Note: the PDK is modified. The flow below ran on ASAP7 with modified .lib files, in which the cells' delays, pin capacitances and power were randomly rescaled. The results are therefore not those of the original ASAP7. The other PDK files (.lef, .gds, wire RC) are unchanged.

**src/rtl/fetch_unit_pkg.sv**
```systemverilog
// Shared constants and slot layout for the simplearm front end.
// Used by the fetch stage and by the decode stage's pipeline registers.
package simplearm_pkg;

    localparam int INSTR_W = 32;
    localparam int XLEN    = 32;

    localparam logic [XLEN-1:0] PC_STEP          = 32'd4;
    localparam logic [XLEN-1:0] DEFAULT_RESET_PC = 32'h0000_0000;

    typedef struct packed {
        logic [XLEN-1:0]    pc;
        logic [INSTR_W-1:0] instr;
        logic               filled;
    } slot_t;

    localparam int SLOT_W = $bits(slot_t);

    function automatic logic [XLEN-1:0] pc_next(input logic [XLEN-1:0] pc);
        return pc + PC_STEP;
    endfunction

    // Instruction addresses are word aligned, so the low two bits are dropped.
    function automatic logic [XLEN-1:0] align_pc(input logic [XLEN-1:0] addr);
        return addr & ~32'h3;
    endfunction

endpackage

```
**src/rtl/fetch_unit_if.sv**
```systemverilog
// Instruction memory request/response channel between fetch and imem.
interface fetch_unit_if;
    import simplearm_pkg::*;

    logic               imem_req_valid;
    logic               imem_req_ready;
    logic [XLEN-1:0]    imem_req_addr;
    logic               imem_resp_valid;
    logic [INSTR_W-1:0] imem_resp_data;

    modport master (
        output imem_req_valid,
        output imem_req_addr,
        input  imem_req_ready,
        input  imem_resp_valid,
        input  imem_resp_data
    );

    modport slave (
        input  imem_req_valid,
        input  imem_req_addr,
        output imem_req_ready,
        output imem_resp_valid,
        output imem_resp_data
    );

endinterface

```
**src/rtl/fetch_unit_buffer.sv**
```systemverilog
// Circular slot buffer for fetch: allocate on request, fill on response,
// pop to decode; a flush frees every slot and remembers stale responses.
module fetch_buffer
    import simplearm_pkg::*;
#(
    parameter int DEPTH = 2
) (
    input  logic                   clk,
    input  logic                   rst,
    input  logic                   flush,
    input  logic                   alloc,
    input  logic [XLEN-1:0]        alloc_pc,
    input  logic                   resp_valid,
    input  logic [INSTR_W-1:0]     resp_data,
    input  logic                   pop,
    output slot_t                  head,
    output logic [$clog2(DEPTH):0] used,
    output logic [$clog2(DEPTH):0] drop_cnt
);

    localparam int PW = $clog2(DEPTH);
    localparam int CW = PW + 1;

    slot_t          slots [DEPTH];
    logic [PW-1:0]  alloc_ptr;
    logic [PW-1:0]  fill_ptr;
    logic [PW-1:0]  head_ptr;
    logic [CW-1:0]  used_q;
    logic [CW-1:0]  pend_q;
    logic [CW-1:0]  drop_q;
    logic           resp_drop;
    logic           resp_fill;
    logic           resp_taken;

    // Stale responses from before a redirect are always drained first.
    always_comb begin
        resp_drop  = resp_valid && (drop_q != '0);
        resp_fill  = resp_valid && (drop_q == '0) && (pend_q != '0);
        resp_taken = resp_drop || resp_fill;
    end

    always_ff @(posedge clk) begin
        if (rst) begin
            alloc_ptr <= '0;
            fill_ptr  <= '0;
            head_ptr  <= '0;
            used_q    <= '0;
            pend_q    <= '0;
            drop_q    <= '0;
            for (int i = 0; i < DEPTH; i++) begin
                slots[i].filled <= 1'b0;
            end
        end else if (flush) begin
            // Everything still in flight, minus a response consumed right now, must be discarded later.
            alloc_ptr <= '0;
            fill_ptr  <= '0;
            head_ptr  <= '0;
            used_q    <= '0;
            pend_q    <= '0;
            drop_q    <= drop_q + pend_q - CW'(resp_taken);
            for (int i = 0; i < DEPTH; i++) begin
                slots[i].filled <= 1'b0;
            end
        end else begin
            if (alloc) begin
                slots[alloc_ptr].pc     <= alloc_pc;
                slots[alloc_ptr].instr  <= '0;
                slots[alloc_ptr].filled <= 1'b0;
                alloc_ptr               <= alloc_ptr + 1'b1;
            end
            if (resp_fill) begin
                slots[fill_ptr].instr  <= resp_data;
                slots[fill_ptr].filled <= 1'b1;
                fill_ptr               <= fill_ptr + 1'b1;
            end
            if (resp_drop) begin
                drop_q <= drop_q - 1'b1;
            end
            if (pop) begin
                head_ptr <= head_ptr + 1'b1;
            end
            used_q <= used_q + CW'(alloc) - CW'(pop);
            pend_q <= pend_q + CW'(alloc) - CW'(resp_fill);
        end
    end

    assign head     = slots[head_ptr];
    assign used     = used_q;
    assign drop_cnt = drop_q;

endmodule

```
**src/rtl/fetch_unit.sv**
```systemverilog
// Instruction fetch stage: PC sequencing, imem request issue, redirect
// handling and the registered instr/pc/valid output towards decode.
module fetch_unit
    import simplearm_pkg::*;
#(
    parameter logic [XLEN-1:0] RESET_PC = DEFAULT_RESET_PC,
    parameter int              DEPTH    = 2
) (
    input  logic               clk,
    input  logic               rst,
    fetch_unit_if.master       imem,
    input  logic               branch_taken,
    input  logic [XLEN-1:0]    branch_target,
    input  logic               stall,
    output logic [INSTR_W-1:0] instr_out,
    output logic               valid_out,
    output logic [XLEN-1:0]    pc_out
);

    localparam int CW = $clog2(DEPTH) + 1;
    localparam int OW = CW + 1;

    logic [XLEN-1:0] pc;
    slot_t           head;
    logic [CW-1:0]   used;
    logic [CW-1:0]   drop_cnt;
    logic [OW-1:0]   occupancy;
    logic            pop;
    logic            has_space;
    logic            req_fire;

    // A slot popped this cycle is reusable by this cycle's request, which keeps one instruction per cycle.
    always_comb begin
        pop       = !stall && !branch_taken && head.filled && (used != '0);
        occupancy = {1'b0, used} + {1'b0, drop_cnt} - OW'(pop);
        has_space = occupancy < OW'(DEPTH);
    end

    assign imem.imem_req_valid = !rst && !branch_taken && has_space;
    assign imem.imem_req_addr  = pc;
    assign req_fire            = imem.imem_req_valid && imem.imem_req_ready;

    fetch_buffer #(
        .DEPTH(DEPTH)
    ) u_buffer (
        .clk        (clk),
        .rst        (rst),
        .flush      (branch_taken),
        .alloc      (req_fire),
        .alloc_pc   (pc),
        .resp_valid (imem.imem_resp_valid),
        .resp_data  (imem.imem_resp_data),
        .pop        (pop),
        .head       (head),
        .used       (used),
        .drop_cnt   (drop_cnt)
    );

    // Redirect outranks stall; a stalled decode keeps its current instruction.
    always_ff @(posedge clk) begin
        if (rst) begin
            pc        <= RESET_PC;
            instr_out <= '0;
            pc_out    <= '0;
            valid_out <= 1'b0;
        end else if (branch_taken) begin
            pc        <= align_pc(branch_target);
            valid_out <= 1'b0;
        end else begin
            if (req_fire) begin
                pc <= pc_next(pc);
            end
            if (!stall) begin
                if (pop) begin
                    instr_out <= head.instr;
                    pc_out    <= head.pc;
                    valid_out <= 1'b1;
                end else begin
                    valid_out <= 1'b0;
                end
            end
        end
    end

endmodule

```
**src/flat_wrapper.sv**
```systemverilog
// flat-port wrapper written by rule: the top's interface ports become plain ports
module fetch_unit_flat import simplearm_pkg::*;
#(
    parameter logic [XLEN-1:0] RESET_PC = DEFAULT_RESET_PC,
    parameter int              DEPTH    = 2
)
  (clk, rst, branch_taken, branch_target, stall, instr_out, valid_out, pc_out, imem_imem_req_valid, imem_imem_req_addr, imem_imem_req_ready, imem_imem_resp_valid, imem_imem_resp_data);
  fetch_unit_if imem_i ();
  input  logic clk;
  input  logic rst;
  input  logic branch_taken;
  input  logic [XLEN-1:0] branch_target;
  input  logic stall;
  output logic [INSTR_W-1:0] instr_out;
  output logic valid_out;
  output logic [XLEN-1:0] pc_out;
  output wire logic [$bits(imem_i.imem_req_valid)-1:0] imem_imem_req_valid;
  output wire logic [$bits(imem_i.imem_req_addr)-1:0] imem_imem_req_addr;
  input wire logic [$bits(imem_i.imem_req_ready)-1:0] imem_imem_req_ready;
  input wire logic [$bits(imem_i.imem_resp_valid)-1:0] imem_imem_resp_valid;
  input wire logic [$bits(imem_i.imem_resp_data)-1:0] imem_imem_resp_data;
  assign imem_imem_req_valid = imem_i.imem_req_valid;
  assign imem_imem_req_addr = imem_i.imem_req_addr;
  assign imem_i.imem_req_ready = imem_imem_req_ready;
  assign imem_i.imem_resp_valid = imem_imem_resp_valid;
  assign imem_i.imem_resp_data = imem_imem_resp_data;
  fetch_unit #(.RESET_PC(RESET_PC), .DEPTH(DEPTH)) u_core (.clk(clk), .rst(rst), .imem(imem_i), .branch_taken(branch_taken), .branch_target(branch_target), .stall(stall), .instr_out(instr_out), .valid_out(valid_out), .pc_out(pc_out));
endmodule
```
**config.mk**
```make
export PLATFORM = asap7
export DESIGN_NAME = fetch_unit_flat
export DESIGN_NICKNAME = d
export VERILOG_FILES = /design/src/rtl/fetch_unit_pkg.sv /design/src/rtl/fetch_unit_if.sv /design/src/rtl/fetch_unit_buffer.sv /design/src/rtl/fetch_unit.sv /design/src/flat_wrapper.sv
export SDC_FILE = /design/constraint.sdc
export NUM_CORES = 1
export LEC_CHECK = 0
export BUFFER_PORTS_ARGS = -buffer_cell BUFx2_ASAP7_75t_R
export CORE_UTILIZATION = 30
export CORNER = TC
export CTS_CLUSTER_SIZE = 20
export DETAILED_ROUTE_END_ITERATION = 6
export GPL_ROUTABILITY_DRIVEN = 0
export SETUP_SLACK_MARGIN = 40.0
export SYNTH_ARGS = -nofsm -noshare
export SYNTH_HDL_FRONTEND = slang
export SYNTH_SLANG_ARGS = --single-unit
export TC_NLDM_LIB_FILES = /design/modified/asap7sc7p5t_AO_RVT_TT_nldm_211120.lib /design/modified/asap7sc7p5t_INVBUF_RVT_TT_nldm_220122.lib /design/modified/asap7sc7p5t_OA_RVT_TT_nldm_211120.lib /design/modified/asap7sc7p5t_SIMPLE_RVT_TT_nldm_211120.lib /design/modified/asap7sc7p5t_SEQ_RVT_TT_nldm_220123.lib
```
**constraint.sdc**
```tcl
# times in ps, capacitances in fF
create_clock -name clk -period 640 [get_ports clk]
set_input_delay 96 -clock clk [delete_from_list [all_inputs] [get_ports clk]]
set_output_delay 96 -clock clk [all_outputs]
set_load 5 [all_outputs]
```
**asap7_excerpts/config.mk**
```make
# Some lines of asap7/config.mk
# A value set with ?= is a default, which the design's own settings replace.
export DONT_USE_CELLS          = *x1p*_ASAP7* *xp*_ASAP7*
export DONT_USE_CELLS          += SDF* ICG*
export IO_PLACER_H             ?= M4
export IO_PLACER_V             ?= M5
export MIN_ROUTING_LAYER       ?= M2
export MIN_CLK_ROUTING_LAYER   ?= M4
export MAX_ROUTING_LAYER       ?= M7
```
**asap7_excerpts/tech.lef**
```lef
# Some lines of asap7/lef/asap7_tech_1x_201209.lef
LAYER M1
  TYPE ROUTING ;
  DIRECTION VERTICAL ;
  PITCH 0.036 ;
  WIDTH 0.018 ;
END M1
LAYER M2
  TYPE ROUTING ;
  DIRECTION HORIZONTAL ;
  WIDTH 0.018 ;
  PITCH 0.045 0.036 ;
END M2
LAYER M3
  TYPE ROUTING ;
  DIRECTION VERTICAL ;
  PITCH 0.036 ;
  WIDTH 0.018 ;
END M3
LAYER M4
  TYPE ROUTING ;
  DIRECTION HORIZONTAL ;
  PITCH 0.048 ;
  WIDTH 0.024 ;
END M4
LAYER M5
  TYPE ROUTING ;
  DIRECTION VERTICAL ;
  PITCH 0.048 ;
  WIDTH 0.024 ;
END M5
LAYER M6
  TYPE ROUTING ;
  DIRECTION HORIZONTAL ;
  PITCH 0.064 ;
  WIDTH 0.032 ;
END M6
LAYER M7
  TYPE ROUTING ;
  DIRECTION VERTICAL ;
  PITCH 0.064 ;
  WIDTH 0.032 ;
  TYPE ROUTING ;
  DIRECTION VERTICAL ;
END M7
# Some lines of asap7/lef/asap7sc7p5t_28_R_1x_220121a.lef
SITE asap7sc7p5t
  CLASS CORE ;
  SIZE 0.054 BY 0.270 ;
END asap7sc7p5t
```
**asap7_excerpts/setRC.tcl**
```tcl
# Some lines of asap7/setRC.tcl
# Resistance in kohm and capacitance in fF, per um of wire. Final timing uses extracted values instead.
set_layer_rc -layer M2 -resistance 4.62311E-02 -capacitance 1.84542E-01
set_layer_rc -layer M3 -resistance 3.63251E-02 -capacitance 1.53955E-01
set_layer_rc -layer M4 -resistance 2.03083E-02 -capacitance 1.89434E-01
set_layer_rc -layer M5 -resistance 1.93005E-02 -capacitance 1.71593E-01
set_layer_rc -layer M6 -resistance 1.18619E-02 -capacitance 1.76146E-01
set_layer_rc -layer M7 -resistance 1.25311E-02 -capacitance 1.47030E-01
set_wire_rc -signal -resistance 3.23151E-02 -capacitance 1.73323E-01
set_wire_rc -clock -resistance 5.13971E-02 -capacitance 1.44549E-01
```
**asap7_excerpts/modified/cells.lib**
```liberty
/* modified .lib (not the original values) */
/* Excerpt of the modified library that the flow read. It holds, for a selection of cell families,
   the type with the most total area after synthesis of the first run. Some cells of the worst setup
   path after synthesis of the first run are included. Delay tables are given for some arcs of that
   path, cut to the rows and columns near its slews and loads. Of an arc's conditions, only those
   that set its delay on the path are kept. The other tables are samples, cut to their first index
   points. Units and nominal conditions, the same in each file, are given once. Everything else is
   left out. */
/* /design/modified/asap7sc7p5t_AO_RVT_TT_nldm_211120.lib (modified) */
library (asap7sc7p5t_AO_RVT_TT_nldm_211120) {
  delay_model : table_lookup;
  capacitive_load_unit (1,ff);
  leakage_power_unit : "1pW";
  time_unit : "1ps";
  voltage_unit : "1V";
  input_threshold_pct_fall : 50;
  input_threshold_pct_rise : 50;
  nom_voltage : 0.7;
  output_threshold_pct_fall : 50;
  output_threshold_pct_rise : 50;
  slew_lower_threshold_pct_fall : 10;
  slew_lower_threshold_pct_rise : 10;
  slew_upper_threshold_pct_fall : 90;
  slew_upper_threshold_pct_rise : 90;
  lu_table_template (delay_template_7x7_x1) {
    variable_1 : input_net_transition;
    variable_2 : total_output_net_capacitance;
  }
  power_lut_template (power_template_7x7_x1) {
    variable_1 : input_transition_time;
    variable_2 : total_output_net_capacitance;
  }
  cell (AO211x2_ASAP7_75t_R) {
    area : 0.23328;
    pin (Y) {
      direction : output;
      function : "(A1 * A2) + (B) + (C)";
      timing () {
        related_pin : "B";
        timing_sense : positive_unate;
        timing_type : combinational;
        when : "(A1 * !A2 * !C)";
        cell_fall (delay_template_7x7_x1) {
          index_1 ("5, 10, 20");
          index_2 ("1.44, 2.88");
          values ( \
            "21.768, 24.9452", \
            "22.9481, 26.1369", \
            "25.2456, 28.4248" \
          );
        }
      }
    }
    pin (A1) {
      direction : input;
      capacitance : 1.08558;
    }
    pin (A2) {
      direction : input;
      capacitance : 1.02287;
    }
    pin (B) {
      direction : input;
      capacitance : 0.984161;
    }
    pin (C) {
      direction : input;
      capacitance : 1.03184;
    }
  }
  cell (AO21x1_ASAP7_75t_R) {
    area : 0.08748;
    pin (Y) {
      direction : output;
      function : "(A1 * A2) + (B)";
      timing () {
        related_pin : "A2";
        timing_sense : positive_unate;
        timing_type : combinational;
        cell_rise (delay_template_7x7_x1) {
          index_1 ("5, 10, 20");
          index_2 ("0.72, 1.44, 2.88");
          values ( \
            "15.4595, 18.4967, 24.0192", \
            "16.8629, 19.8939, 25.42", \
            "19.5253, 22.5452, 28.0951" \
          );
        }
      }
    }
    pin (A1) {
      direction : input;
      capacitance : 0.66723;
    }
    pin (A2) {
      direction : input;
      capacitance : 0.684024;
    }
    pin (B) {
      direction : input;
      capacitance : 0.684884;
    }
  }
  cell (AOI211x1_ASAP7_75t_R) {
    area : 0.17496;
    leakage_power () {
      value : 121.323;
    }
    pin (Y) {
      direction : output;
      function : "(!A1 * !B * !C) + (!A2 * !B * !C)";
      timing () {
        related_pin : "C";
        timing_sense : negative_unate;
        timing_type : combinational;
        when : "(!A1 * A2 * !B)";
        cell_rise (delay_template_7x7_x1) {
          index_1 ("5, 10, 20");
          index_2 ("2.88, 5.76");
          values ( \
            "22.8836, 38.2614", \
            "24.1575, 39.5456", \
            "26.7345, 42.1828" \
          );
        }
      }
      internal_power () {
        related_pin : "C";
        when : "(!A1 * !A2 * !B)";
        rise_power (power_template_7x7_x1) {
          index_1 ("5, 10");
          index_2 ("0.72, 1.44, 2.88");
          values ( \
            "0.264496, 0.267967, 0.271002", \
            "0.258027, 0.261377, 0.266437" \
          );
        }
      }
    }
    pin (A1) {
      direction : input;
      capacitance : 0.985622;
    }
    pin (A2) {
      direction : input;
      capacitance : 1.08607;
    }
    pin (B) {
      direction : input;
      capacitance : 1.05681;
    }
    pin (C) {
      direction : input;
      capacitance : 1.15703;
    }
  }
}
/* /design/modified/asap7sc7p5t_INVBUF_RVT_TT_nldm_220122.lib (modified) */
library (asap7sc7p5t_INVBUF_RVT_TT_nldm_211120) {
  lu_table_template (delay_template_7x7_x1) {
    variable_1 : input_net_transition;
    variable_2 : total_output_net_capacitance;
  }
  cell (BUFx2_ASAP7_75t_R) {
    area : 0.0729;
    leakage_power () {
      value : 150.069;
    }
    pin (Y) {
      direction : output;
      function : "A";
      timing () {
        related_pin : "A";
        timing_sense : positive_unate;
        timing_type : combinational;
        cell_rise (delay_template_7x7_x1) {
          index_1 ("40, 80, 160");
          index_2 ("5.76, 11.52");
          values ( \
            "38.2366, 50.1372", \
            "45.9535, 57.918", \
            "56.338, 68.331" \
          );
        }
      }
    }
    pin (A) {
      direction : input;
      capacitance : 0.539622;
    }
  }
  cell (INVx1_ASAP7_75t_R) {
    area : 0.04374;
    leakage_power () {
      value : 66.5064;
    }
    pin (Y) {
      direction : output;
      function : "!A";
      timing () {
        related_pin : "A";
        timing_sense : negative_unate;
        timing_type : combinational;
        cell_rise (delay_template_7x7_x1) {
          index_1 ("5, 10");
          index_2 ("0.72, 1.44");
          values ( \
            "5.04222, 7.18411", \
            "6.35053, 8.47961" \
          );
        }
      }
    }
    pin (A) {
      direction : input;
      capacitance : 0.619928;
    }
  }
}
/* /design/modified/asap7sc7p5t_OA_RVT_TT_nldm_211120.lib (modified) */
library (asap7sc7p5t_OA_RVT_TT_nldm_211120) {
  lu_table_template (delay_template_7x7_x1) {
    variable_1 : input_net_transition;
    variable_2 : total_output_net_capacitance;
  }
  power_lut_template (power_template_7x7_x1) {
    variable_1 : input_transition_time;
    variable_2 : total_output_net_capacitance;
  }
  cell (OA21x2_ASAP7_75t_R) {
    area : 0.10206;
    leakage_power () {
      value : 154.705;
    }
    pin (Y) {
      direction : output;
      function : "(A1 * B) + (A2 * B)";
      timing () {
        related_pin : "A1";
        timing_sense : positive_unate;
        timing_type : combinational;
        cell_rise (delay_template_7x7_x1) {
          index_1 ("5, 10");
          index_2 ("1.44, 2.88");
          values ( \
            "13.0416, 15.3219", \
            "13.982, 16.2607" \
          );
        }
      }
      internal_power () {
        related_pin : "B";
        when : "(!A1 * A2)";
        rise_power (power_template_7x7_x1) {
          index_1 ("5, 10, 20");
          index_2 ("1.44, 2.88");
          values ( \
            "0.21454, 0.224908", \
            "0.209966, 0.220021", \
            "0.204798, 0.209452" \
          );
        }
      }
    }
    pin (A1) {
      direction : input;
      capacitance : 0.576871;
    }
    pin (A2) {
      direction : input;
      capacitance : 0.608287;
    }
    pin (B) {
      direction : input;
      capacitance : 0.59556;
    }
  }
}
/* /design/modified/asap7sc7p5t_SIMPLE_RVT_TT_nldm_211120.lib (modified) */
library (asap7sc7p5t_SIMPLE_RVT_TT_nldm_211120) {
  lu_table_template (delay_template_7x7_x1) {
    variable_1 : input_net_transition;
    variable_2 : total_output_net_capacitance;
  }
  cell (AND2x2_ASAP7_75t_R) {
    area : 0.08748;
    leakage_power () {
      value : 119.829;
    }
    pin (Y) {
      direction : output;
      function : "(A * B)";
    }
    pin (A) {
      direction : input;
      capacitance : 0.565491;
    }
    pin (B) {
      direction : input;
      capacitance : 0.615797;
    }
  }
  cell (AND3x1_ASAP7_75t_R) {
    area : 0.08748;
    pin (Y) {
      direction : output;
      function : "(A * B * C)";
      timing () {
        related_pin : "C";
        timing_sense : positive_unate;
        timing_type : combinational;
        cell_rise (delay_template_7x7_x1) {
          index_1 ("5, 10");
          index_2 ("1.44, 2.88, 5.76");
          values ( \
            "27.5913, 34.1899, 46.2305", \
            "28.5872, 35.1776, 47.2281" \
          );
        }
      }
    }
    pin (A) {
      direction : input;
      capacitance : 0.690013;
    }
    pin (B) {
      direction : input;
      capacitance : 0.647028;
    }
    pin (C) {
      direction : input;
      capacitance : 0.646179;
    }
  }
  cell (NAND2x1_ASAP7_75t_R) {
    area : 0.08748;
    leakage_power () {
      value : 137.766;
    }
    pin (Y) {
      direction : output;
      function : "(!A) + (!B)";
      timing () {
        related_pin : "A";
        timing_sense : negative_unate;
        timing_type : combinational;
        cell_rise (delay_template_7x7_x1) {
          index_1 ("5, 10, 20");
          index_2 ("0.72, 1.44");
          values ( \
            "9.33939, 12.0072", \
            "10.8833, 13.6386", \
            "14.1756, 16.879" \
          );
        }
      }
    }
    pin (A) {
      direction : input;
      capacitance : 1.35655;
    }
    pin (B) {
      direction : input;
      capacitance : 1.35675;
    }
  }
  cell (NOR2x1_ASAP7_75t_R) {
    area : 0.08748;
    leakage_power () {
      value : 114.067;
    }
    pin (Y) {
      direction : output;
      function : "(!A * !B)";
      timing () {
        related_pin : "A";
        timing_sense : negative_unate;
        timing_type : combinational;
        cell_rise (delay_template_7x7_x1) {
          index_1 ("5, 10");
          index_2 ("0.72, 1.44");
          values ( \
            "6.64724, 8.65669", \
            "7.72415, 9.74946" \
          );
        }
      }
    }
    pin (A) {
      direction : input;
      capacitance : 1.01137;
    }
    pin (B) {
      direction : input;
      capacitance : 1.02735;
    }
  }
  cell (OR2x2_ASAP7_75t_R) {
    area : 0.08748;
    leakage_power () {
      value : 225.279;
    }
    pin (Y) {
      direction : output;
      function : "(A) + (B)";
      timing () {
        related_pin : "A";
        timing_sense : positive_unate;
        timing_type : combinational;
        cell_rise (delay_template_7x7_x1) {
          index_1 ("10, 20, 40");
          index_2 ("1.44, 2.88");
          values ( \
            "12.8975, 15.0547", \
            "15.0405, 17.1698", \
            "18.7995, 20.9529" \
          );
        }
      }
    }
    pin (A) {
      direction : input;
      capacitance : 0.653665;
    }
    pin (B) {
      direction : input;
      capacitance : 0.671786;
    }
  }
  cell (TIELOx1_ASAP7_75t_R) {
    area : 0.04374;
    leakage_power () {
      value : 1.29136;
    }
    pin (L) {
      direction : output;
      function : "0";
    }
  }
  cell (XNOR2x2_ASAP7_75t_R) {
    area : 0.16038;
    leakage_power () {
      value : 359.536;
    }
    pin (Y) {
      direction : output;
      function : "(A * B) + (!A * !B)";
      timing () {
        related_pin : "A";
        timing_sense : positive_unate;
        timing_type : combinational;
        when : "B";
        cell_rise (delay_template_7x7_x1) {
          index_1 ("5, 10");
          index_2 ("1.44, 2.88");
          values ( \
            "15.194, 17.7582", \
            "15.9951, 18.559" \
          );
        }
      }
    }
    pin (A) {
      direction : input;
      capacitance : 1.38117;
    }
    pin (B) {
      direction : input;
      capacitance : 1.33529;
    }
  }
}
/* /design/modified/asap7sc7p5t_SEQ_RVT_TT_nldm_220123.lib (modified) */
library (asap7sc7p5t_SEQ_RVT_TT_nldm_220123) {
  lu_table_template (delay_template_7x7) {
    variable_1 : input_net_transition;
    variable_2 : total_output_net_capacitance;
  }
  power_lut_template (passive_power_template_7x1) {
    variable_1 : input_transition_time;
  }
  cell (DFFHQNx1_ASAP7_75t_R) {
    area : 0.2916;
    leakage_power () {
      value : 287.171;
    }
    pin (QN) {
      direction : output;
      function : "IQN";
      timing () {
        related_pin : "CLK";
        timing_sense : non_unate;
        timing_type : rising_edge;
        cell_rise (delay_template_7x7) {
          index_1 ("5, 10, 20");
          index_2 ("0.72, 1.44, 2.88");
          values ( \
            "35.1642, 38.8189, 44.7712", \
            "36.4585, 40.1173, 46.0709", \
            "38.9022, 42.562, 48.5149" \
          );
        }
      }
    }
    pin (CLK) {
      direction : input;
      capacitance : 0.674125;
      internal_power () {
        when : "(!D * !QN)";
        fall_power (passive_power_template_7x1) {
          index_1 ("5, 10");
          values ( \
            "0.636959, 0.63315" \
          );
        }
      }
    }
    pin (D) {
      direction : input;
      capacitance : 0.793527;
    }
    ff (IQN,IQNN) {
      clocked_on : "CLK";
      next_state : "!D";
    }
  }
}
```
The following results are with the modified .lib, not the original.
# == Word-level counts from Yosys, hierarchy flattened ==
# Memory sizes are Yosys's and may differ from the RTL's. A register that Yosys moved wholly into a read port is not among the register bits.
# Cells that the tools add are included.
# word_totals
inputBits,70
latch_bits,0
mem_bits_ro,0
mem_bits_rw,130
ff_bits,106
output_inout_bits,98
word_cells,81
memories,1
# mem_list
memory,words,word_bits,read_ports,rd_ports_with_merged_regs,write_ports,line,text
u_core.u_buffer.slots,2,65,1,1,2,fetch_unit_buffer.sv:24,slot_t slots [DEPTH];
# classes
mux,28
bitwise,4
n_div,0
magnitude_cmp,1
addsub,13
reduce_logical,23
n_mul,0
n_shift,0
n_eq_ne,0
# ops
operator,count
65-bit 2-to-1 mux,2
65-bit OR reduction,2
32-bit 2-to-1 mux,2
32-bit by 3-bit adder with 32-bit output (second input constant),1
1-bit 2-to-1 mux,20
2-bit nonzero test,5
1-bit logical AND,9
2-bit 2-to-1 mux,3
2-bit by 1-bit subtractor with 2-bit output,3
2-bit by 1-bit adder with 2-bit output,2
1-bit adder (second input constant),3
2-bit by 2-bit adder with 3-bit output,1
1-bit zero test,3
3-bit by 2-bit less-than comparator with 1-bit output (second input constant),1
3-bit 2-to-1 mux,1
3-bit AND reduction,1
3-bit by 1-bit subtractor with 3-bit output,1
2-bit adder,1
2-bit zero test,1
1-bit NOT,2
1-bit bitwise OR,2
2-bit OR reduction,1
2-bit by 1-bit subtractor with 2-bit output (second input constant),1
1-bit logical OR,1

# == Logic depth before layout (Yosys ltp) ==
# Gate-level depths: netlist of the first run.
# depth
ltp_word,14
depth_mapped,10
mapped_depth_nobuf,6

# == Modules after synthesis ==
# From an unflattened synthesis of the first run, not the netlist that was laid out.
# hier_totals
cells_unflattened,1277
hier_area_um2,163.952
# modules_own_cells
mod,cells_per_inst,area_each_um2,instances
fetch_buffer,714,95.076,1
fetch_unit,563,68.876,1

# == Worst setup path before layout of the first run ==
# No wires, ideal clock.
# synth_timing
path_type,input-to-output
startpoint,input branch_taken
endpoint,output imem_imem_req_valid
t_arrival_ps,268.9
stages,6
setup_slack_ps,275.1
cell_sequence,AO211x2 -> AOI211x1 -> BUFx2 -> OR2x2 -> AO21x1 -> AND3x1
# synth_via
elab_chain_len,7
# synth_rtl
element,line,text
start: declaration,flat_wrapper.sv:11,input logic branch_taken;
1-bit zero test *,"fetch_unit.sv:34, fetch_unit.sv:39",
1-bit logical AND (3 in a row),fetch_unit.sv:34,pop = !stall && !branch_taken && head.filled && (used != '0);
3-bit by 1-bit subtractor with 3-bit output,fetch_unit.sv:35,"occupancy = {1'b0, used} + {1'b0, drop_cnt} - OW'(pop);"
3-bit by 2-bit less-than comparator with 1-bit output,fetch_unit.sv:36,has_space = occupancy < OW'(DEPTH);
1-bit logical AND *,fetch_unit.sv:39,assign imem.imem_req_valid = !rst && !branch_taken && has_space;
end: declaration,flat_wrapper.sv:17,output wire logic [$bits(imem_i.imem_req_valid)-1:0] imem_imem_req_valid;
# Every way passes the cells marked *; elsewhere a longest branch is shown, timed or not.

# == Cells and area after synthesis of the first run, for the excerpt's cell types ==
# synth_cell_usage
cell_type,count,total_area_um2
DFFHQNx1,229,66.776
AOI211x1,65,11.372
OA21x2,109,11.125
OR2x2,71,6.211
NAND2x1,65,5.686
NOR2x1,60,5.249
INVx1,108,4.724
BUFx2,64,4.666
AO21x1,25,2.187
XNOR2x2,11,1.764
AND2x2,16,1.400
AND3x1,12,1.050
AO211x2,2,0.467
TIELOx1,1,0.044
types not in the excerpt (27),272,32.440
all cells,1110,155.160

# == Slew, load and delay along the worst setup path after synthesis of the first run ==
# No wires, ideal clock.
# synth_path_start
path_type,input-to-output
port_arrival_ps,96.0
# synth_arcs
cell_type,arc,edge_in_out,in_slew_ps,load_fF,arc_delay_ps
AO211x2,B to Y,fall to fall,0.0,2.19,22.2
AOI211x1,C to Y,fall to rise,12.4,3.99,30.7
BUFx2,A to Y,rise to rise,55.3,6.96,43.7
OR2x2,A to Y,rise to rise,36.0,0.68,16.9
AO21x1,A2 to Y,rise to rise,5.5,0.65,15.3
AND3x1,C to Y,rise to rise,10.0,5.00,44.0
# synth_capture
t_arrival_ps,268.9
required_ps,544.0
setup_slack_ps,275.1

The following results are with the modified .lib, not the original.
==> results of run 1 <==
[cells in the mapped netlist, types with 16 or more instances]
master | instances | area, um2
NOR2x1 | 60 | 5.25
DFFHQNx1 | 229 | 66.8
INVx1 | 108 | 4.72
OR2x2 | 71 | 6.21
OAI21x1 | 43 | 5.02
OA211x2 | 70 | 8.16
OR3x1 | 21 | 1.84
OA21x2 | 109 | 11.1
BUFx2 | 64 | 4.67
AO32x1 | 18 | 2.10
AND2x2 | 16 | 1.40
NAND2x1 | 65 | 5.69
AOI211x1 | 65 | 11.4
AO21x1 | 25 | 2.19
AO22x1 | 37 | 4.86
BUFx3 | 17 | 1.49
[worst max-delay path: stages, from the launching register on]
cell      delay, ps
DFFHQNx2         71
AND2x4           33
AOI211x1         36
AND3x1           33
AO21x1           16
AND3x1           25
BUFx2            30
[area by class of cell]
type	instances	area, um2	area share
inverters	109	4.81	0.0282
clock buffers	20	5.45	0.0319
clock inverters	7	0.642	0.00376
repair buffers	174	13.4	0.0783
well taps	166	4.84	0.0283
flip-flops and latches	229	66.8	0.391
multi-input cells	673	74.7	0.437
tie cells	4	0.175	0.00102
[flip-flops by register name, summed over array words and instances, names as in the netlist, named ones only]
register,cells
u_core.valid_out,1
u_core.u_buffer.fill_ptr,1
u_core.u_buffer.used,2
u_core.pc_out,30
u_core.u_buffer.alloc_ptr,1
u_core.u_buffer.slots,126
u_core.u_buffer.drop_cnt,2
u_core.u_buffer.head_ptr,1
u_core.instr_out,32
u_core.u_buffer.pend_q,2
u_core.imem.imem_req_addr,30
[through the flow]
step                       util  hold slack, ps  power, uW
after CTS                 0.336            21.2       1030
final                     0.336            26.5       1030
after global placement    0.324            45.7        710
after floorplan               -            45.1        693
after global routing      0.336            20.5       1050
after detailed placement  0.324            46.0        712
[logic make-up (layout without fill, tap and decap cells)]
logic type / Yosys count / in the layout / share of synthesized area
buffers and inverters: 207 / 310 / 0.0880
other: 1 / 4 / 0.000282
XOR/XNOR: 12 / 12 / 0.0124
AO/OA/AOI/OAI: 393 / 393 / 0.313
flip-flops: 229 / 229 / 0.430
AND/OR/NAND/NOR: 268 / 268 / 0.156
[where the power goes]
group / total, uW / internal [uW] / switching, uW
registers: 565 / 533 / 31.6
clock network: 334 / 138 / 196
logic: 129 / 72.4 / 56.6
[routing by layer]
metal	wire, um	share of wire
M2	1490	0.41
M6	0	0
M7	0	0
M4	270	0.074
M5	146	0.040
M3	1730	0.48
[worst min path at each step]
stage,slack [ps],to,from
final,27,u_core.u_buffer.slots[1][27],imem_imem_resp_data[26]
after global routing,21,u_core.u_buffer.slots[1][27],imem_imem_resp_data[26]
after CTS,21,u_core.u_buffer.slots[1][27],imem_imem_resp_data[26]
after detailed placement,46,u_core.u_buffer.slots[1][32],u_core.u_buffer.slots[1][32]
after global placement,46,u_core.u_buffer.slots[1][28],u_core.u_buffer.slots[1][28]
after floorplan,45,u_core.u_buffer.slots[1][10],u_core.u_buffer.slots[1][10]
==> key figures, run 1 <==
Status
  – Outcome: finished, final reports clean

Synth
  – Synth Register Bits: 229
  – Mapped Cells: 1110
  – Post-synth ARST share: 0
  – Syn_area_per_cell: 0.140 um2
  – Top FF cell, synth: DFFHQNx1
  – Library cells used by synthesis: a little over 40
  – Mapped cell area: 155 um2
  – Sequential-to-total area share from yosys stat: 0.430
  – Synth warn: 1

Run
  – Max cap viols: 0

Final layout
  – Commonest non-fill, non-tap cell in the layout: DFFHQNx1
  – Share of post-route cells with drive strength above 1: 0.412
  – Area grow syn2layout: 10.1%
  – Finished Layout Cells: between 1000 and 1500
  – Nets@finish: 1277
  – Commonest cells after routing, fill and taps aside: DFFHQNx1, BUFx2, OA21x2, INVx1, OR2x2
  – Post-route cell area: between 150 and 200 um2
  – ANT cells: 0
  – Fill cell total of the finished layout: between 2000 and 2500

CTS
  – H-tree lvl count: 1
  – Clk slew on worst S/H paths: between 15 and 20 ps
  – CTS Hold Buffers Added: 0
  – Root buf cell: BUFx8
  – Clk sinks: approximately 230
  – Post-CTS resize count: 0
  – CTS Buf Count: 16
  – Postcts setup bufs: 0
  – Skew-Pair Late Insertion Delay: between 80 and 90 ps
  – Clk buf depth: 3
  – CTS tree: done

STA
  – Worst Skew: a little under 9 ps
  – Slew Limit Fails: 0
  – Final min period: 432 ps
  – Final Cycle Share: 0.675
  – Fin. Hold Viols: 0
  – Final number of setup-violating endpoints: 0
  – Unrepaired setup endpoints after global routing: false
  – Setup ws final: 208 ps
  – Max frequency: 2310 MHz
  – Setup_tns: 0 ps
  – Max-slew headroom: 0.249
  – Worst slew pin tran: about 240 ps

Floorplanning
  – Row count: 83
  – Die width: approximately 25 um
  – Die area: slightly above 600 um2
  – Die height: approximately 25 um
  – Core area: roughly 510 um2
  – I/O pins: between 150 and 200
  – Initial core utilization: 0.305

Power
  – P_leak: 0.191 uW
  – Max IR drop VDD: between 2 and 3 mV
  – P per Cell Area: between 6000 and 7000 mW/mm2

Routing
  – WL per Instance: around 2.6 um
  – Via count: roughly 11000
  – DR vias/cell: 7.61
  – Routed wire length: 3.65 mm
  – Remaining DRCs: 0
  – Drt initial violations: 170
  – DR pass1 iterations: 4
  – Routed Antenna Nets: 0

Global route
  – GRT M3 Usage: 0.143
  – Largest net degree at the start of global routing: 81
  – Grt ovf: 0
  – Busiest grt layer: M2
  – GRT Util Overall: 0.0700
  – First-pass GRT wire length: approximately 5.5 mm
  – Vias in the first global route: 9723
  – Global Route M2 Usage: 0.164
  – GR Util M4: 0.0155

Worst setup path
  – Worst Path Required: 544 ps
  – Startpoint Class: flop
  – CP endpoint: imem_imem_req_valid
  – Worst-case reg-to-reg path depth: 7
  – RR Endpoint: u_core.u_buffer.slots[0][45]
  – R2R setup slack: 240 ps
  – Worst Setup Path Type: reg -> out
  – WP data arrival: ~340 ps
  – Worst Setup End Kind: output port
  – CP Max Fanout: 13

Hold path
  – Type of the tightest min-delay check: in -> reg
  – Min-Delay Path Depth: 2

Place
  – Pre-CTS setup slack: 190 ps
  – Dpl cells: ~1400
  – Placed inst area: between 150 and 200 um2
  – Detailed placer's ending HPWL: between 2 and 2.5 mm
  – I/O Buffers: roughly 160
No activity file was read; power rests on OpenSTA's default activity.
==> run 2, diff against run 1 <==
- clock period: 640 -> 380 ps (I/O delays scaled with it)
The following results are with the modified .lib, not the original.
==> key figures, run 2 (synthesis gave the netlist of run 1 again) <==
Run
  – Max cap viols: 0 (unchanged)

Routing
  – Drt initial violations: 200 (+18%)
  – Via count: 10887 (+3.5%)
  – DR pass1 iterations: 4 (unchanged)
  – WL per Instance: 2.56 um (-3.0%)
  – DR vias/cell: 7.54 (-0.95%)
  – Remaining DRCs: 0 (unchanged)
  – Routed Antenna Nets: 0 (unchanged)
  – Routed wire length: 3.70 mm (+1.4%)

Final layout
  – ANT cells: 0 (unchanged)
  – Max FFs per register: 126 (unchanged)
  – Share of post-route cells with drive strength above 1: 0.441 (+0.0293)
  – Area grow syn2layout: 13.4%
  – Top Registers: u_core.u_buffer.slots (126), u_core.instr_out (32)
  – Largest reg by FF count: u_core.u_buffer.slots
  – Commonest cells after routing, fill and taps aside: DFFHQNx1, BUFx2, OA21x2, INVx1, OR2x2
  – Nets@finish: 1341 (+5.0%)
  – Commonest non-fill, non-tap cell in the layout: DFFHQNx1
  – Post-route cell area: 176 um2 (+3.0%)
  – Finished Layout Cells: 1444 (+4.5%)

Global route
  – GRT Util Overall: 0.0709 (+0.000887)
  – Largest net degree at the start of global routing: 66 (-19%)
  – Vias in the first global route: 10143 (+4.3%)
  – Grt ovf: 0 (unchanged)
  – First-pass GRT wire length: 5.57 mm (+1.8%)

Floorplanning
  – Die width: 24.7 um (unchanged)
  – Initial core utilization: 0.305 (unchanged)
  – Die height: 24.7 um (unchanged)
  – Core area: 508 um2 (unchanged)
  – Die area: 612 um2 (unchanged)
  – Row count: 83 (unchanged)
  – I/O pins: 168 (unchanged)

Power
  – P per Cell Area: 9930 mW/mm2 (+65%)
  – P_leak: 0.199 uW (+4.0%)
  – Net Sw Frac: 0.280 (+0.00371)
  – Int Power: 1260 uW (+69%)
  – Pwr Total: 1750 uW (+70%)
  – Combinational share of power: 0.129 (+0.003)
  – Part of the power in registers: 0.544 (-0.005)
  – Max IR drop VDD: 4.21 mV (+68%)
  – Net Sw Power: 490 uW (+72%)
  – Clock power frac: 0.326 (about the same)

Status
  – Outcome: finished, final reports clean

STA
  – Unrepaired setup endpoints after global routing: true
  – Fin. Hold Viols: 0 (unchanged)
  – Setup ws final: 38.6 ps (-169 ps)
  – Max frequency: a little under 3000 MHz
  – Final Cycle Share: 0.898
  – Worst slew pin tran: 212 ps (-27.9 ps)
  – Final min period: 341 ps
  – Max-slew headroom: 0.336 (+0.0871)
  – Setup_tns: 0 ps (unchanged)
  – Final number of setup-violating endpoints: 0 (unchanged)
  – Slew Limit Fails: 0 (unchanged)
  – Worst Skew: 9.58 ps (+0.746 ps)

CTS
  – Clk slew on worst S/H paths: 21 ps (+2 ps)
  – Skew-Pair Late Insertion Delay: 90 ps (+2 ps)
  – H-tree lvl count: 1 (unchanged)
  – CTS Buf Count: 17 (+1)
  – CTS tree: done
  – Clk sinks: 229 (unchanged)
  – Clk buf depth: 3 (unchanged)
  – Root buf cell: BUFx8

Worst setup path
  – Worst Path Required: 323 ps (-221 ps)
  – Worst Setup Path Type: reg -> out
  – CP endpoint: imem_imem_req_valid
  – R2R setup slack: 48 ps (-192 ps)
  – Worst-case reg-to-reg path depth: 5 (-2)
  – Worst Setup End Kind: output port
  – CP Max Fanout: 3 (-10)
  – WP data arrival: 284 ps (-52 ps)
  – Startpoint Class: flop
  – Critical R2R Launch: u_core.u_buffer.drop_cnt[1]
  – RR Endpoint: u_core.u_buffer.slots[0][15]

Place
  – Dpl cells: 1359 (+0.30%)
  – Detailed placer's ending HPWL: 2.37 mm (+1.0%)
  – Placed inst area: 165 um2 (+0.21%)
  – I/O Buffers: 161 (unchanged)
  – Pre-CTS setup slack: 37.0 ps (-153 ps)

Hold path
  – Type of the tightest min-delay check: in -> reg
  – Min-Delay Path Depth: 3 (+1)
==> run 2: cell count changes in the layout (fill, tap and decap cells not counted), moves of 2 or more <==
cell | previous run | this run
BUFx3 | 6 | 20
INVx3 | 4 | 2
BUFx6f | 6 | 9
BUFx2 | 160 | 205
==> run 2: layer usage <==
layer  global-route usage  wire length (um)  up-vias
M7                0.00137                 8        -
M5                 0.0208               159        2
M2                  0.169              1540     6001
M4                 0.0166               283      156
M1                      -                 -     4142
M3                  0.139              1700      584
M6                      0                 0        2
==> run 2: worst max-delay path, cell delays in order (launching register included) <==
cell and delay [ps]:
DFFHQNx2 53, AND2x4 25, AOI211x1 20, AND3x1 29
AO21x1 16, AND3x1 27, BUFx3 26
==> run 2: area by class of cell <==
class	instances	area, um2
fill	2350	332
multi-input combinational	674	74.9
sequential	229	66.8
timing repair buffer	236	18.3
clock buffer	19	5.34
tap	166	4.84
inverter	109	4.81
clock inverter	7	0.787
tie	4	0.175
==> run 2: what timing repair did <==
item                                    in CTS  in global routing
resized for setup                            3                  2
gates cloned                                 0                  1
hold endpoints to repair                    77                  1
pin swaps                                    3                  5
setup buffers                                9                  3
hold buffers                                45                  1
endpoints found under the setup margin      36                 20
==> run 2: power groups by stage <==
stage,Clock [uW],Combinational (uW),Sequential (uW)
CTS,582,226,953
detailed placement,0,218,980
finish,570,226,951
global route,601,236,954
floorplan,0,193,974
global placement,0,217,980
==> run 2: worst min-delay path by stage <==
| stage | startpoint | to | slack, ps |
|---|---|---|---|
| final | imem_imem_resp_data[20] | u_core.u_buffer.slots[1][21] | 4 |
| after global routing | imem_imem_resp_data[20] | u_core.u_buffer.slots[1][21] | 0.2 |
| after CTS | imem_imem_resp_data[14] | u_core.u_buffer.slots[1][15] | 0.6 |
| after detailed placement | u_core.u_buffer.slots[1][20] | u_core.u_buffer.slots[1][20] | 46 |
| after global placement | u_core.u_buffer.slots[1][28] | u_core.u_buffer.slots[1][28] | 46 |
| after floorplan | u_core.u_buffer.slots[1][10] | u_core.u_buffer.slots[1][10] | 45 |
==> run 2: metrics by stage <==
step | hold slack (ps) | utilization
finish | 3.95 | 0.346
global route | 0.182 | 0.346
CTS | 0.552 | 0.345
detailed placement | 46.0 | 0.325
global placement | 45.7 | 0.325
floorplan | 45.1 | -
==> run 3, diff against run 2 <==
- CORE_UTILIZATION: 30 -> 35
The following results are with the modified .lib, not the original.
==> key figures, run 3 (synthesis gave the netlist of run 1 again) <==
Status
  – Outcome: finished, final reports clean

CTS
  – CTS Buf Count: 35 (+18)
  – Root buf cell: BUFx4
  – CTS tree: done
  – Skew-Pair Late Insertion Delay: 102 ps (+11 ps)
  – Clk slew on worst S/H paths: 18 ps (-3 ps)
  – Clk buf depth: 3 (unchanged)
  – H-tree lvl count: 2 (+1)
  – Clk sinks: 229 (unchanged)

STA
  – Worst Skew: 8.52 ps (-1.07 ps)
  – Max frequency: 2840 MHz (-3.0%)
  – Final number of setup-violating endpoints: 0 (unchanged)
  – Fin. Hold Viols: 0 (unchanged)
  – Worst slew pin tran: 204 ps (-8.25 ps)
  – Slew Limit Fails: 0 (unchanged)
  – Max-slew headroom: 0.362 (+0.0258)
  – Setup ws final: 28.1 ps (-10.5 ps)
  – Final min period: 352 ps (+10.5 ps)
  – Final Cycle Share: 0.926 (+0.0277)
  – WHS: 7.12 ps (+3.18 ps)
  – Unrepaired setup endpoints after global routing: true
  – Setup_tns: 0 ps (unchanged)

Final layout
  – Nets@finish: 1408 (+5.0%)
  – Largest reg by FF count: u_core.u_buffer.slots
  – Top Registers: u_core.u_buffer.slots (126), u_core.instr_out (32)
  – ANT cells: 0 (unchanged)
  – Area grow syn2layout: 17.7%
  – Share of post-route cells with drive strength above 1: 0.475 (+0.0341)
  – Max FFs per register: 126 (unchanged)
  – Commonest non-fill, non-tap cell in the layout: BUFx2
  – Fill cell total of the finished layout: 2130 (-9.4%)
  – Commonest cells after routing, fill and taps aside: BUFx2, DFFHQNx1, OA21x2, INVx1, OR2x2

Place
  – I/O Buffers: 161 (unchanged)
  – Detailed placer's ending HPWL: 2.25 mm (-4.9%)
  – Pre-CTS setup slack: 28.0 ps (-8.98 ps)

Routing
  – Routed Antenna Nets: 0 (unchanged)
  – DR vias/cell: 7.24 (-4.0%)
  – Remaining DRCs: 0 (unchanged)
  – DR pass1 iterations: 4 (unchanged)
  – Routed wire length: 3.55 mm (-4.0%)
  – Via count: 10980 (+0.85%)
  – Drt initial violations: 248 (+24%)
  – WL per Instance: 2.34 um (-8.6%)

Power
  – P per Cell Area: 10300 mW/mm2 (+3.3%)
  – P_leak: 0.206 uW (+3.8%)
  – Max IR drop VDD: 3.43 mV (-19%)

Worst setup path
  – Worst Setup Path Type: reg -> out
  – CP Max Fanout: 3 (unchanged)
  – Startpoint Class: flop
  – WP data arrival: 295 ps (+11 ps)
  – Worst Setup End Kind: output port
  – Worst Path Required: 323 ps (about the same)

Global route
  – GRT Util Overall: 0.0802 (+0.00927)
  – Grt ovf: 0 (unchanged)
  – Largest net degree at the start of global routing: 69 (+4.5%)
  – Vias in the first global route: 10429 (+2.8%)
  – First-pass GRT wire length: 5.46 mm (-2.0%)

Floorplanning
  – Row count: 77 (-7.2%)
  – Die area: 532 um2 (-13%)
  – Die height: 23.1 um (-6.8%)
  – I/O pins: 168 (unchanged)
  – Core area: 437 um2 (-14%)
  – Die width: 23.1 um (-6.8%)
  – Initial core utilization: 0.355 (+0.0500)

Hold path
  – Type of the tightest min-delay check: in -> reg

Run
  – Max cap viols: 0 (unchanged)
run 3: cell types whose count changed in the layout (fill, tap and decap cells not counted), sizes merged:
cell   before  now
INV       116  113
NAND2      67   66
BUF       255  344
run 3: what timing repair did:
| item | 4_1_cts | 5_1_grt |
|---|---|---|
| hold buffers | 100 | 0 |
| gates resized for setup | 1 | 0 |
| pin swaps | 1 | 0 |
| setup buffers | 6 | 1 |
| cloned | 0 | 0 |
| endpoints found under the hold margin | 94 | 0 |
| endpoints found under the setup margin | 1 | 1 |
run 3: layer usage:
metal  global-route usage  wire length, um  vias up
M7                      0                0        -
M6                      0                0        0
M5                 0.0224              130        0
M4                 0.0220              257      153
M3                  0.154             1620      521
M2                  0.195             1540     6013
M1                      -                -     4293
run 3: worst paths after layout:
path,slack (ps),end,startpoint,cells past startpoint
worst max-delay path,28,imem_imem_req_valid,flop,6
worst min-delay path,7,u_core.u_buffer.drop_cnt[1],imem_imem_resp_valid,4
worst max register to register,36,u_core.imem.imem_req_addr[15],flop,10
worst min register to register,46,u_core.u_buffer.slots[1][20],u_core.u_buffer.slots[1][20],2
run 3: stage by stage:
stage	std cells	instance area, um2	total power [uW]	util
after floorplan	1113	155	1170	-
after global placement	1348	165	1200	0.378
after detailed placement	1348	165	1200	0.378
after CTS	1516	182	1880	0.418
after global routing	1517	183	1920	0.418
final	1517	183	1870	0.418
run 3: layout make-up:
type	count	area, um2	share of cell area
flip-flops and latches	229	66.8	0.366
clock inverters	4	0.292	0.00160
clock buffers	58	9.26	0.0507
tie cells	4	0.175	0.000958
well taps	154	4.49	0.0246
multi-input cells	673	74.7	0.409
repair buffers	286	22.0	0.121
inverters	109	4.81	0.0264
run 3: where the power goes:
group | switching (uW) | internal (uW)
Sequential | 53.1 | 900
Combinational | 99.2 | 132
Clock | 339 | 349
Total | 491 | 1380
run 3: worst max-delay path, cell delays in order (launching register included):
cell,delay (ps)
DFFHQNx2,52
AND2x4,25
AOI211x1,20
AND3x1,29
AO21x1,16
AND3x1,25
BUFx3,25
